[src/rtl/arinc429_pkg.sv]
// ------------------------------------------------------------------
// arinc429_pkg : shared state encoding and word-size constant
// Rev 1.0
// ------------------------------------------------------------------
`default_nettype none

package arinc429_pkg;

  localparam int ARINC_WORD_BITS = 32;

  typedef enum logic [1:0] {
    WAIT_GAP = 2'd0,
    ARMED    = 2'd1,
    PULSE    = 2'd2,
    NULL     = 2'd3
  } rx_state_t;

endpackage

`default_nettype wire

[src/rtl/arinc_line_sync.sv]
// ------------------------------------------------------------------
// arinc_line_sync : 2-flop synchronizer for one asynchronous RZ line
// Rev 1.0
// ------------------------------------------------------------------
`default_nettype none

module arinc_line_sync (
  input  logic clock,
  input  logic reset,
  input  logic din,
  output logic dout
);

  logic meta;

  always_ff @(posedge clock or posedge reset) begin
    if (reset) begin
      meta <= 1'b0;
      dout <= 1'b0;
    end else begin
      meta <= din;
      dout <= meta;
    end
  end

endmodule

`default_nettype wire

[src/rtl/arinc429_rx_framer.sv]
// ------------------------------------------------------------------
// arinc429_rx_framer : ARINC 429 RZ receiver, frames 32-bit words to RAM
// Option macro: ARINC429_PARITY_CHECK_EN (odd-parity word check).  Rev 1.0
// ------------------------------------------------------------------
`default_nettype none

module arinc429_rx_framer
  import arinc429_pkg::*;
#(
  parameter int GAP_CYCLES = 48,
  parameter int MIN_PULSE  = 4
) (
  input  logic                       clock,
  input  logic                       reset,
  input  logic                       line_A,
  input  logic                       line_B,
  output logic [ARINC_WORD_BITS-1:0] data,
  output logic [3:0]                 wraddress,
  output logic                       wren,
  output logic                       parity_err,
  output logic                       frame_err,
  output logic                       line_err
);

  localparam int NW = $clog2(GAP_CYCLES + 1);
  localparam int PW = $clog2(MIN_PULSE + 1);
  localparam int BW = $clog2(ARINC_WORD_BITS);
  localparam logic [NW-1:0] GAP_MAX  = NW'(GAP_CYCLES);
  localparam logic [NW-1:0] GAP_LAST = NW'(GAP_CYCLES - 1);
  localparam logic [PW-1:0] PULSE_MIN = PW'(MIN_PULSE);
  localparam logic [BW-1:0] LAST_BIT  = BW'(ARINC_WORD_BITS - 1);

  logic                       a_s, b_s;
  logic                       any_hi, both_hi, both_d;
  logic                       gap_hit, pulse_ok, parity_ok;
  rx_state_t                  state, state_nxt;
  logic [NW-1:0]              null_cnt;
  logic [PW-1:0]              pulse_cnt;
  logic [BW-1:0]              bit_cnt;
  logic                       pulse_bit;
  logic [ARINC_WORD_BITS-1:0] data_sr;
  logic                       word_done;
  logic                       store_bit, word_evt, frame_evt, line_evt;

  arinc_line_sync u_sync_a (.clock(clock), .reset(reset), .din(line_A), .dout(a_s));
  arinc_line_sync u_sync_b (.clock(clock), .reset(reset), .din(line_B), .dout(b_s));

  assign any_hi   = a_s | b_s;
  assign both_hi  = a_s & b_s;
  // the current null clock is the GAP_CYCLES-th one
  assign gap_hit  = !any_hi && (null_cnt >= GAP_LAST);
  assign pulse_ok = (pulse_cnt >= PULSE_MIN);

  always_ff @(posedge clock or posedge reset) begin
    if (reset) state <= WAIT_GAP;
    else       state <= state_nxt;
  end

  always_comb begin
    state_nxt = state;
    if (both_hi) begin
      state_nxt = WAIT_GAP;
    end else begin
      case (state)
        WAIT_GAP: if (gap_hit) state_nxt = ARMED;
        ARMED:    if (any_hi)  state_nxt = PULSE;
        PULSE: begin
          if (!any_hi)
            state_nxt = (pulse_ok && bit_cnt == LAST_BIT) ? WAIT_GAP : NULL;
        end
        NULL: begin
          if (any_hi)       state_nxt = PULSE;
          else if (gap_hit) state_nxt = ARMED;
        end
        default: state_nxt = WAIT_GAP;
      endcase
    end
  end

  // a lasting A/B overlap reports once, on its first clock
  always_comb begin
    line_evt  = both_hi & ~both_d;
    store_bit = 1'b0;
    word_evt  = 1'b0;
    frame_evt = 1'b0;
    if (!both_hi) begin
      case (state)
        PULSE: begin
          if (!any_hi && pulse_ok) begin
            store_bit = 1'b1;
            word_evt  = (bit_cnt == LAST_BIT);
          end
        end
        NULL:    frame_evt = gap_hit && (bit_cnt != '0);
        default: ;
      endcase
    end
  end

  always_ff @(posedge clock or posedge reset) begin
    if (reset) begin
      null_cnt  <= '0;
      pulse_cnt <= '0;
      bit_cnt   <= '0;
      pulse_bit <= 1'b0;
      data_sr   <= '0;
      word_done <= 1'b0;
      both_d    <= 1'b0;
    end else begin
      both_d    <= both_hi;
      word_done <= word_evt;

      if (any_hi)                 null_cnt <= '0;
      else if (state == PULSE)    null_cnt <= NW'(1);
      else if (state_nxt != state) null_cnt <= '0;
      else if (null_cnt != GAP_MAX) null_cnt <= null_cnt + 1'b1;

      if (!any_hi)                    pulse_cnt <= '0;
      else if (state != PULSE)        pulse_cnt <= PW'(1);
      else if (pulse_cnt != PULSE_MIN) pulse_cnt <= pulse_cnt + 1'b1;

      if (state != PULSE && any_hi) pulse_bit <= a_s;

      if (state_nxt == ARMED || state_nxt == WAIT_GAP) bit_cnt <= '0;
      else if (store_bit)                              bit_cnt <= bit_cnt + 1'b1;

      if (store_bit) data_sr[bit_cnt] <= pulse_bit;
    end
  end

`ifdef ARINC429_PARITY_CHECK_EN
  assign parity_ok = ^data_sr;

  always_ff @(posedge clock or posedge reset) begin
    if (reset) parity_err <= 1'b0;
    else       parity_err <= word_done & ~parity_ok;
  end
`else
  assign parity_ok  = 1'b1;
  assign parity_err = 1'b0;
`endif

  always_ff @(posedge clock or posedge reset) begin
    if (reset) begin
      data      <= '0;
      wraddress <= '0;
      wren      <= 1'b0;
      frame_err <= 1'b0;
      line_err  <= 1'b0;
    end else begin
      wren      <= word_done & parity_ok;
      frame_err <= frame_evt;
      line_err  <= line_evt;
      if (word_done && parity_ok) data <= data_sr;
      if (wren) wraddress <= wraddress + 1'b1;
    end
  end

endmodule

`default_nettype wire

[config.mk]
export PLATFORM = asap7
export DESIGN_NAME = arinc429_rx_framer
export DESIGN_NICKNAME = d
export VERILOG_FILES = /design/src/rtl/arinc429_pkg.sv /design/src/rtl/arinc_line_sync.sv /design/src/rtl/arinc429_rx_framer.sv
export SDC_FILE = /design/constraint.sdc
export NUM_CORES = 1
export LEC_CHECK = 0
export BUFFER_PORTS_ARGS = -buffer_cell BUFx4_ASAP7_75t_R
export CAP_MARGIN = 10
export CELL_PAD_IN_SITES_DETAIL_PLACEMENT = 0
export CELL_PAD_IN_SITES_GLOBAL_PLACEMENT = 1
export CORE_MARGIN = 1.2
export CORE_UTILIZATION = 51
export CORNER = TC
export DETAILED_ROUTE_END_ITERATION = 7
export HOLD_SLACK_MARGIN = 10.0
export PLACE_DENSITY = 0.87
export SYNTH_ARGS = -nofsm -noshare
export SYNTH_HDL_FRONTEND = slang
export SYNTH_HIERARCHICAL = 1
export SYNTH_MINIMUM_KEEP_SIZE = 0
export SYNTH_SLANG_ARGS = --single-unit
[constraint.sdc]
# times in ps, capacitances in fF
create_clock -name clock -period 780 [get_ports clock]
set_clock_uncertainty 5 [all_clocks]
set_input_delay 39 -clock clock [delete_from_list [all_inputs] [get_ports clock]]
set_output_delay 39 -clock clock [all_outputs]
set_load 2 [all_outputs]
==> impl_summary.txt, run 1 <==
----------------------------------------------------
[Synthesis]
  Area contributors post-synth ... DFFASRHQNx1_ASAP7_75t_R (53%), OA21x2_ASAP7_75t_R (8.2%), NAND2x1_ASAP7_75t_R (7.1%)
  Syn avg cell area ... approximately 0.15 µm²
  Yosys warning total ... 34
  Cell area after synthesis ... ~67 µm²
  Fraction of synthesized cell area taken by the top area cell type ... between 50% and 60%
  Sequential share of the synthesized area ... 52.80%
  FF+latch count, synth ... 94
  Synthesized instance count ... around 450
  Cell type with the largest total area after synthesis ... DFFASRHQNx1_ASAP7_75t_R
  Post-synthesis cell type count ... a little over 40

[Clocking]
  Buffer cell driving the clock tree root ... BUFx4_ASAP7_75t_R
  Clock tree from TritonCTS ... done
  # clock sinks ... 94
  Insertion delay of the later-clocked pin in the worst-skew pair ... 65 ps
  Cts-stage hold buffer count ... 10
  Total number of H-tree levels ... 3
  Number of gates resized after CTS ... 0
  Max Buffers Root-to-Sink ... 2
  Post-CTS Setup Inserts ... 0
  Clock buffers created by TritonCTS ... 9
  Clock-pin slew reported for the worst setup and hold paths after clock tree synthesis ... 26 ps

[Die]
  Row count ... 42
  Core Footprint ... 129.8 µm²
  Die height ... approximately 14 µm
  Die W ... about 14 µm
  Starting Density ... 51.99%
  Boundary Pins ... 44
  Die outline area ... roughly 190 µm²

[Layout]
  Synthesis-to-finish area growth ... 15.29%
  Layout fillers ... around 720
  # nets final ... between 500 and 600
  Ant. Diodes ... 0
  Share of post-route cells with drive strength above 1 ... 28.70%
  Finished layout cell area ... slightly below 80 µm²
  Most frequent cells in the layout ... DFFASRHQNx1_ASAP7_75t_R (94), TIEHIx1_ASAP7_75t_R (94), NAND2x1_ASAP7_75t_R (55)

[Route]
  M4 wire len ... slightly above 60 µm
  Routed vias ... about 4200
  Average routed wire per standard cell ... between 1.5 and 2 µm
  Initial DRC count ... 173
  Final WL ... 1.038 mm
  DR pass1 iterations ... 3
  DR vias/cell ... 6.358
  DRC ... 0
  Wire length on M2 ... slightly above 400 µm
  Detail Route M3 WL ... 529 µm
  Number of routed nets with antenna violations ... 0

[GRT]
  M3 capacity usage during global routing ... between 10% and 20%
  Wire length of the first global-routing pass ... around 1.8 mm
  Number of global-route vias before repair ... about 3900
  Global-route layer with the greatest usage ... M2
  All-Layer GR Usage ... under 10%
  M2 usage in global routing ... between 10% and 20%
  Overflow left after global routing ... 0
  GR M4 Demand/Resource ... under 10%
  Pin count of the biggest net entering global routing ... 66

[Power]
  Fraction of power spent switching nets ... a little under a third
  Power Internal ... about 120 µW
  Worst supply voltage drop on vdd ... approximately 0.0010 V
  Switching power total ... ~55 µW
  Share of total power in combinational logic ... under 10%
  Sequential group share of total power ... a little under half
  Power density over the cells ... between 2000 and 2500 mW/mm²
  Static leakage ... between 60 and 70 nW
  Part of the power in the clock network ... around half

[STA]
  Period utilization ... around 44%
  Final setup margin ... around 440 ps
  Clock period minus final worst setup slack ... about 340 ps
  Worst-case headroom to the max-slew limit ... a little under a quarter
  Final Hold Viols ... 0
  Achievable Freq ... about 2900 MHz
  Setup-violating endpoint count in the final report ... 0
  Final-layout setup total negative slack ... 0 ps
  Transition time at the pin with the least slew margin ... around 250 ps
  Final max-slew violation count ... 0
  Setup repair after global routing missed its margin ... no

[Min path]
  Worst hold path class ... primary input to flop

[Placement]
  Number of port buffers ... 42
  Worst setup timing slack at the placement stage ... between 400 and 500 ps
  DP Area ... between 70 and 80 µm²
  HPWL reported at the end of detailed placement ... about 730 µm
  Routability congestion estimate ... between 0.5 and 0.6

[Setup path]
  Arrival time at the worst endpoint ... slightly below 400 ps
  Crit Path Category ... flop to flop
  Type of element capturing the critical path ... flop
  Data required, critical path ... roughly 820 ps
  Category of the worst setup path launch point ... flop
  Critical path peak fanout ... 12

[Status]
  Result of the run ... finished, final reports clean

[Flow run]
  Max cap viols ... 0

----------------------------------------------------
==> worst max-delay path, cell delays in order (launching register included) <==
cell and delay (ps):
DFFASRHQNx1_ASAP7_75t_R 78, INVx1_ASAP7_75t_R 45, AND4x1_ASAP7_75t_R 76, AND3x1_ASAP7_75t_R 62, AND2x2_ASAP7_75t_R 35, OA21x2_ASAP7_75t_R 22
==> cell families after synthesis <==
family | count (synthesis) | synth area share [%]
xor gates and xnor gates | 7 | 1.663
other | 4 | 0.2592
and+or+nand+nor | 154 | 21.21
DFF | 94 | 52.80
buffers and inverters | 94 | 8.965
AOI/OAI and AO/OA | 93 | 14.91
adders and majority gates | 1 | 0.1944
==> cells in the mapped netlist, drive strengths merged <==
master	n
AND4	8
AND2	11
TIELO	1
AOI21	22
OA21	54
OR5	2
OA211	2
OAI21	5
NOR3	1
DFFASRHQN	94
AND3	30
NAND2	55
AO211	1
AO21	7
INV	61
OR4	4
OR2	3
BUF	33
AOI211	1
OR3	10
XOR2	4
MAJ	1
XNOR2	3
AND5	9
NOR2	21
AOI22	1
TIEHI	3
==> state kept, by name, summed over array words and instances, names as in the netlist <==
name,cells
bit_cnt,5
u_sync_a/dout,1
data_sr,32
pulse_bit,1
null_cnt,6
frame_err,1
pulse_cnt,3
wren,1
both_d,1
u_sync_b/meta,1
line_err,1
word_done,1
u_sync_b/dout,1
u_sync_a/meta,1
data,32
state,2
wraddress,4
==> area by class of cell <==
type | instances | area [µm²] | share of cell area (%)
Sequential cell | 94 | 35.63 | 45.79
Multi-Input combinational cell | 255 | 25.63 | 32.94
Timing Repair Buffer | 54 | 5.190 | 6.670
Tie cell | 95 | 4.155 | 5.340
Inverter | 61 | 2.887 | 3.710
Tap cell | 84 | 2.449 | 3.148
Clock buffer | 14 | 1.720 | 2.211
Clock inverter | 2 | 0.1458 | 0.1874
==> power by group through the flow <==
stage	sequential, mW	combinational (mW)	clock, mW
2_1_floorplan	0.0831	0.00979	0
3_3_place_gp	0.0842	0.00924	0
3_5_place_dp	0.0842	0.00935	0
4_1_cts	0.0815	0.0102	0.0878
5_1_grt	0.0816	0.0111	0.0924
6_report	0.0816	0.0102	0.0862
==> metrics by stage <==
step	power, mW	util [%]	std cells	hold slack [ps]
6_report	0.1781	59.94	659	24.19
5_1_grt	0.1851	59.94	659	18.78
4_1_cts	0.1795	59.94	659	21.18
3_5_place_dp	0.09359	57.94	633	46.34
3_3_place_gp	0.09345	57.94	633	46.10
2_1_floorplan	0.09293	-	538	15.82
==> worst paths after layout <==
check | start | endpoint | slack (ps) | cells after the start
setup / recovery | state[1] | bit_cnt[4] | 437 | 5
hold / removal | line_A | u_sync_a/meta | 24 | 4
setup reg to reg | state[1] | bit_cnt[4] | 437 | 5
hold reg to reg | u_sync_b/meta | u_sync_b/dout | 43 | 1
max in group asynchronous | reset | data[20] | 604 | 5
min in group asynchronous | reset | u_sync_a/meta | 27 | 5
==> per-layer routing <==
metal / part of all wire, % / vias to the layer above
M1: - / 1594
M2: 40 / 2387
M3: 51 / 174
M4: 6.0 / 35
M5: 3.3 / 0
M6: 0 / 0
M7: 0 / -
Note: power is estimated with default switching activity, not from simulation.
==> inputs of run 2 (changes only) <==
- ABC_AREA: not set -> 1
- CORE_UTILIZATION: 51 -> 49
- PLACE_DENSITY: 0.87 -> 0.85
- clock period: 780 -> 325 ps (I/O delays scaled with it)
==> impl_summary.txt, run 2 <==
----------------------------------------------------
[Synthesis]
  Post-synthesis cell type count ... 30 (-27%)
  Cell type with the largest total area after synthesis ... DFFASRHQNx1_ASAP7_75t_R
  Synthesized instance count ... 467 (+4.5%)
  Most common cell in the synthesized netlist ... DFFASRHQNx1_ASAP7_75t_R
  Synth top cells by count ... DFFASRHQNx1_ASAP7_75t_R (94), NOR2x1_ASAP7_75t_R (81), INVx1_ASAP7_75t_R (72)
  Yosys warning total ... 34 (unchanged)
  Cell area after synthesis ... 67.07 µm² (-0.63%)
  Top flip-flop cell by instance count after synthesis ... DFFASRHQNx1_ASAP7_75t_R
  Area contributors post-synth ... DFFASRHQNx1_ASAP7_75t_R (53%), NOR2x1_ASAP7_75t_R (11%), AO21x1_ASAP7_75t_R (7.2%)
  Asr flop ratio synth ... 100.0% (unchanged)
  Sequential share of the synthesized area ... 53.13% (+0.33 points)
  Fraction of synthesized cell area taken by the top area cell type ... 53.13% (+0.33 points)
  FF+latch count, synth ... 94 (unchanged)
  Syn avg cell area ... 0.1436 µm² (-4.9%)

[Setup path]
  Crit Reg-Reg Startpoint ... u_sync_b/dout
  Cell Chain, Critical Path ... INVx3, NOR2x2, NAND2x1, NOR2x2, NAND2x2, OR3x2, OR3x1, NAND2x1, OA21x2
  Category of the worst setup path launch point ... flop
  Source of the critical timing path ... u_sync_b/dout
  Type of element capturing the critical path ... flop
  Arrival time at the worst endpoint ... 360 ps (-27 ps)
  Data required, critical path ... 367 ps (-457 ps)
  Master of the slowest instance on the critical path ... DFFASRHQNx1_ASAP7_75t_R
  RR Endpoint ... data_sr[17]
  Number of cells on the worst reg-to-reg path ... 9 (+4)
  Critical path peak fanout ... 7 (-5)
  Register-to-register setup slack ... 7 ps (-430 ps)
  Delay of the slowest critical-path stage ... 66 ps (-13 ps)
  Crit Path Category ... flop to flop

[Die]
  Core Footprint ... 131.7 µm² (+1.4%)
  Die height ... 14.10 µm (+1.4%)
  Row count ... 42 (unchanged)
  Starting Density ... 50.94% (-1.0 points)
  Die W ... 14.10 µm (+1.4%)
  Boundary Pins ... 44 (unchanged)
  Die outline area ... 198.8 µm² (+2.8%)

[STA]
  Clock period minus final worst setup slack ... 317.8 ps (-24.79 ps)
  Worst-case headroom to the max-slew limit ... 54.32% (+31 points)
  Final max-slew violation count ... 0 (unchanged)
  Final setup margin ... 7.209 ps (-430.2 ps)
  Final-layout setup total negative slack ... 0 ps (unchanged)
  Final Hold Viols ... 0 (unchanged)
  Period utilization ... 97.78% (+54 points)
  Setup-violating endpoint count in the final report ... 0 (unchanged)
  Setup repair after global routing missed its margin ... no
  Achievable Freq ... 3147 MHz (+7.8%)
  Transition time at the pin with the least slew margin ... 146.2 ps (-99.07 ps)

[Route]
  Number of routed nets with antenna violations ... 0 (unchanged)
  DRC ... 0 (unchanged)
  Average routed wire per standard cell ... 1.524 µm (-3.3%)
  Routed vias ... 4260 (+1.7%)
  DR pass1 iterations ... 3 (unchanged)
  Wire length on M2 ... 414 µm (+0.49%)
  Final WL ... 1.085 mm (+4.5%)
  Initial DRC count ... 73 (-58%)
  Detail Route M3 WL ... 567 µm (+7.2%)
  DR vias/cell ... 5.983 (-5.9%)
  M4 wire len ... 74 µm (+19%)

[Clocking]
  Post-CTS Setup Inserts ... 0 (unchanged)
  Total number of H-tree levels ... 3 (unchanged)
  Clock-pin slew reported for the worst setup and hold paths after clock tree synthesis ... 28 ps (about the same)
  # clock sinks ... 94 (unchanged)
  Clock buffers created by TritonCTS ... 9 (unchanged)
  Max Buffers Root-to-Sink ... 2 (unchanged)
  Clock tree from TritonCTS ... done
  Buffer cell driving the clock tree root ... BUFx4_ASAP7_75t_R
  Number of gates resized after CTS ... 0 (unchanged)
  Insertion delay of the later-clocked pin in the worst-skew pair ... 66 ps (about the same)

[Layout]
  Ant. Diodes ... 0 (unchanged)
  Area of the multi-input gates ... 26.24 µm² (+2.4%)
  # nets final ... 628 (+9.4%)
  Synthesis-to-finish area growth ... 20.35%
  Most frequent cells in the layout ... DFFASRHQNx1_ASAP7_75t_R (94), TIEHIx1_ASAP7_75t_R (94), NOR2x1_ASAP7_75t_R (81)
  Layout fillers ... 712 (-0.56%)
  Biggest regs ... data: 32 flops, data_sr: 32 flops, null_cnt: 6 flops
  Share of post-route cells with drive strength above 1 ... 21.82% (-6.9 points)
  Area of all sequential standard cells ... 35.63 µm² (unchanged)

[Min path]
  Hold Path Stages ... 5 (+1)
  Hold Path Sink ... u_sync_a/meta
  Hold path start ... line_A
  Worst hold path class ... primary input to flop

[Power]
  Static leakage ... 61.66 nW (+0.43%)
  Worst supply voltage drop on vdd ... 0.002299 V (+120%)
  Power density over the cells ... 5222 mW/mm² (+130%)

[Placement]
  Worst setup timing slack at the placement stage ... 13.98 ps (-433.9 ps)
  Routability congestion estimate ... 0.5583 (+3.8%)
  HPWL reported at the end of detailed placement ... 805.6 µm (+9.9%)
  Number of port buffers ... 42 (unchanged)

[Status]
  Result of the run ... finished, final reports clean

[GRT]
  Pin count of the biggest net entering global routing ... 47 (-29%)
  All-Layer GR Usage ... 7.212% (+0.20 points)
  Number of global-route vias before repair ... 4067 (+5.6%)
  Wire length of the first global-routing pass ... 1.853 mm (+3.6%)
  Overflow left after global routing ... 0 (unchanged)

[Flow run]
  Max cap viols ... 0 (unchanged)

----------------------------------------------------
-- run 2: cell count changes after synthesis, sizes merged, moves of 7 or more --
cell / previous run / this run
AND3: 30 / 18
AND4: 8 / 1
AND5: 9 / 0
AO21: 7 / 55
AOI21: 22 / 9
BUF: 33 / 16
INV: 61 / 80
NAND2: 55 / 35
NOR2: 21 / 85
OA21: 54 / 16
OR3: 10 / 19
-- run 2: critical path: cells and delay by family (launching register included) --
family | cells | cell delay, ps
flip-flops | 1 | 66
buffers and inverters | 1 | 16
AND/OR/NAND/NOR | 7 | 187
AO/OA/AOI/OAI | 1 | 23
-- run 2: cell families (layout without fill, tap and decap cells) --
group                  count (synthesis)  in the layout  synth area share [%]
AO/OA/AOI/OAI                         89             89                 12.74
XOR/XNOR                               7              7                 1.674
AND/OR/NAND/NOR                      177            177                 24.72
buffers and inverters                 96            166                 7.478
other                                  4             95                0.2609
flip-flops                            94             94                 53.13
-- run 2: final cells by class --
class                      count  share of cell area, %
clock buffer                  13                  1.915
clock inverter                 2                 0.2168
inverter                      80                  4.660
multi-input combinational    273                  32.51
sequential                    94                  44.15
tap                           84                  3.035
tie                           95                  5.148
timing repair buffer          71                  8.363
-- run 2: worst max path at each step --
stage	end	slack, ps	depth (start not counted)
CTS	data_sr[17]	9	9
floorplan	data_sr[10]	23	9
global route	data_sr[18]	0.02	9
finish	data_sr[17]	7	9
detailed placement	data_sr[17]	14	9
global placement	data_sr[18]	17	9
-- run 2: what timing repair did --
| item | in CTS | in global routing |
|---|---|---|
| endpoints found under the hold margin | 47 | 0 |
| setup endpoints to repair | 0 | 1 |
| hold buffers | 13 | 0 |
-- run 2: per-layer routing --
layer / part of all wire [%] / GRT usage (%) / vias to the layer above
M1: - / - / 1661
M2: 38 / 15.60 / 2369
M3: 52 / 15.26 / 195
M4: 6.8 / 1.854 / 35
M5: 2.7 / 2.464 / 0
M6: 0 / 0 / 0
M7: 0 / 0 / -
-- run 2: report_power, final --
part           internal, mW  switching, mW
Clock                0.0895          0.109
Combinational       0.00740         0.0225
Sequential            0.191        0.00164
-- run 2: stage by stage --
| step | power [mW] | std cells | hold slack (ps) | instance area [µm²] | utilization (%) |
|---|---|---|---|---|---|
| 4_1_cts | 0.4252 | 712 | 15.64 | 80.71 | 61.31 |
| 6_report | 0.4215 | 712 | 18.42 | 80.71 | 61.31 |
| 3_3_place_gp | 0.2263 | 684 | 23.31 | 78.05 | 59.28 |
| 2_1_floorplan | 0.2215 | 558 | -6.926 | 71.05 | - |
| 5_1_grt | 0.4389 | 712 | 13.82 | 80.71 | 61.31 |
| 3_5_place_dp | 0.2266 | 684 | 23.63 | 78.05 | 59.28 |
==> inputs of run 3 (changes only) <==
- ABC_AREA: 1 -> not set
- PLACE_DENSITY: 0.85 -> 0.84
==> impl_summary.txt, run 3 (synthesized netlist as in run 1, its figures left out) <==
----------------------------------------------------
[Route]
  Routed vias ... 4182 (-1.8%)
  Final WL ... 1.075 mm (-0.92%)
  Initial DRC count ... 123 (+68%)
  Detail Route M3 WL ... 564 µm (-0.53%)
  M4 wire len ... 63 µm (-15%)
  Wire length on M2 ... 416 µm (+0.48%)
  Number of routed nets with antenna violations ... 0 (unchanged)
  DR pass1 iterations ... 4 (+1)
  Average routed wire per standard cell ... 1.595 µm (+4.7%)
  DR vias/cell ... 6.205 (+3.7%)
  DRC ... 0 (unchanged)

[Layout]
  Ant. Diodes ... 0 (unchanged)
  # nets final ... 589 (-6.2%)
  Biggest regs ... data: 32 flops, data_sr: 32 flops, null_cnt: 6 flops
  Synthesis-to-finish area growth ... 17.74%
  Most frequent cells in the layout ... DFFASRHQNx1_ASAP7_75t_R (94), TIEHIx1_ASAP7_75t_R (94), NAND2x1_ASAP7_75t_R (55)
  Area of the multi-input gates ... 25.63 µm² (-2.3%)
  Area of all sequential standard cells ... 35.63 µm² (unchanged)
  Share of post-route cells with drive strength above 1 ... 30.51% (+8.7 points)
  Layout fillers ... 720 (+1.1%)

[Setup path]
  Data required, critical path ... 368 ps (about the same)
  Critical path peak fanout ... 8 (+1)
  Type of element capturing the critical path ... flop
  Category of the worst setup path launch point ... flop
  Crit Path Category ... flop to flop
  Cell Chain, Critical Path ... INVx1, AND4x1, AND3x1, AND2x2, OA21x2
  Delay of the slowest critical-path stage ... 80 ps (+14 ps)
  Number of buffer and inverter instances along the worst setup path ... 1 (unchanged)
  Master of the slowest instance on the critical path ... DFFASRHQNx1_ASAP7_75t_R
  Cell type group with the largest total delay on the critical path ... simple AND/OR/NAND/NOR gates
  Arrival time at the worst endpoint ... 341 ps (-19 ps)

[Clocking]
  Clock-pin slew reported for the worst setup and hold paths after clock tree synthesis ... 27 ps (about the same)
  Clock tree from TritonCTS ... done
  Max Buffers Root-to-Sink ... 2 (unchanged)
  Number of gates resized after CTS ... 0 (unchanged)
  Clock buffers created by TritonCTS ... 9 (unchanged)
  Total number of H-tree levels ... 3 (unchanged)
  Cts-stage hold buffer count ... 13 (unchanged)
  Buffer cell driving the clock tree root ... BUFx4_ASAP7_75t_R
  Insertion delay of the later-clocked pin in the worst-skew pair ... 65 ps (about the same)
  Post-CTS Setup Inserts ... 0 (unchanged)
  # clock sinks ... 94 (unchanged)

[Power]
  Share of total power in combinational logic ... 6.5% (-0.6 points)
  Switching power total ... 131.5 µW (-1.3%)
  Worst supply voltage drop on vdd ... 0.002301 V (about the same)
  Power Internal ... 309.7 µW (+7.4%)
  Fraction of power spent switching nets ... 29.80% (-1.8 points)
  Power density over the cells ... 5552 mW/mm² (+6.3%)
  Part of the power in the clock network ... 49.6% (+2.5 points)
  Sequential group share of total power ... 43.9% (-1.9 points)
  Static leakage ... 64.68 nW (+4.9%)

[Die]
  Row count ... 42 (unchanged)
  Starting Density ... 51.03% (+0.084 points)
  Die outline area ... 199.8 µm² (+0.53%)
  Die height ... 14.14 µm (+0.26%)
  Core Footprint ... 132.3 µm² (+0.47%)
  Die W ... 14.14 µm (+0.26%)
  Boundary Pins ... 44 (unchanged)

[STA]
  Final Hold Viols ... 0 (unchanged)
  Transition time at the pin with the least slew margin ... 132.6 ps (-13.62 ps)
  Setup-violating endpoint count in the final report ... 0 (unchanged)
  Setup repair after global routing missed its margin ... no
  Period utilization ... 91.62% (-6.2 points)
  Worst-case headroom to the max-slew limit ... 58.58% (+4.3 points)
  Worst hold margin ... 20.41 ps (+1.992 ps)
  Clock period minus final worst setup slack ... 297.8 ps (-20.03 ps)
  Achievable Freq ... 3358 MHz (+6.7%)
  Final max-slew violation count ... 0 (unchanged)
  Final-layout setup total negative slack ... 0 ps (unchanged)

[Placement]
  Routability congestion estimate ... 0.5436 (-2.6%)
  Number of port buffers ... 42 (unchanged)
  HPWL reported at the end of detailed placement ... 774.2 µm (-3.9%)

[GRT]
  Pin count of the biggest net entering global routing ... 50 (+6.4%)
  Number of global-route vias before repair ... 3917 (-3.7%)
  All-Layer GR Usage ... 7.088% (-0.12 points)
  Wire length of the first global-routing pass ... 1.817 mm (-1.9%)
  Overflow left after global routing ... 0 (unchanged)

[Min path]
  Worst hold path class ... primary input to flop

[Status]
  Result of the run ... finished, final reports clean

[Flow run]
  Max cap viols ... 0 (unchanged)

----------------------------------------------------
[run 3: changes by cell type in the layout (fill, tap and decap cells not counted), moves of 13 or more]
cell / delta
NOR2x1_ASAP7_75t_R: -63
AO21x1_ASAP7_75t_R: -48
OA21x2_ASAP7_75t_R: +38
NAND2x1_ASAP7_75t_R: +21
INVx1_ASAP7_75t_R: -18
AOI21x1_ASAP7_75t_R: +13
[run 3: per-stage QoR]
step,worst slack [ps],power (mW),std cells,utilization (%),instance area [µm²]
after floorplan,35.33,0.2230,538,-,71.47
after CTS,29.42,0.4452,674,60.08,79.46
after global placement,42.68,0.2256,645,57.84,76.50
final,27.23,0.4412,674,60.08,79.46
after global routing,21.19,0.4571,674,60.08,79.46
after detailed placement,34.26,0.2259,645,57.84,76.50
[run 3: final cells by class]
cell class | count | share of cell area (%)
clock buffers | 15 | 2.422
clock inverters | 1 | 0.1101
inverters | 61 | 3.633
multi-input cells | 255 | 32.26
flip-flops and latches | 94 | 44.84
well taps | 84 | 3.083
tie cells | 95 | 5.229
repair buffers | 69 | 8.422
[run 3: power by group through the flow]
stage	sequential (mW)	combinational (mW)	clock (mW)
after global routing	0.194	0.0310	0.232
after CTS	0.194	0.0282	0.223
after global placement	0.200	0.0254	0
after floorplan	0.200	0.0234	0
after detailed placement	0.200	0.0257	0
final	0.194	0.0285	0.219
[run 3: path summary, 6_finish.rpt]
check | start | endpoint | slack (ps) | cells after the start
max | bit_cnt[2] | bit_cnt[4] | 27 | 5
max reg2reg | bit_cnt[2] | bit_cnt[4] | 27 | 5
max in group asynchronous | reset | data[23] | 143 | 7
min | line_B | u_sync_b/meta | 20 | 5
min reg2reg | u_sync_b/meta | u_sync_b/dout | 45 | 1
min in group asynchronous | reset | u_sync_b/meta | 22 | 6
[run 3: metal layers]
metal	vias to the layer above	share of wire (%)	global-route usage [%]
M1	1624	-	-
M2	2372	39	15.67
M3	152	52	14.57
M4	34	5.9	1.886
M5	0	2.9	2.619
M6	0	0	0
M7	-	0	0
[run 3: worst register-to-register path, stage by stage (launching register included)]
cell                     delay [ps]
DFFASRHQNx1_ASAP7_75t_R          80
INVx1_ASAP7_75t_R                30
AND4x1_ASAP7_75t_R               53
AND3x1_ASAP7_75t_R               57
AND2x2_ASAP7_75t_R               35
OA21x2_ASAP7_75t_R               22
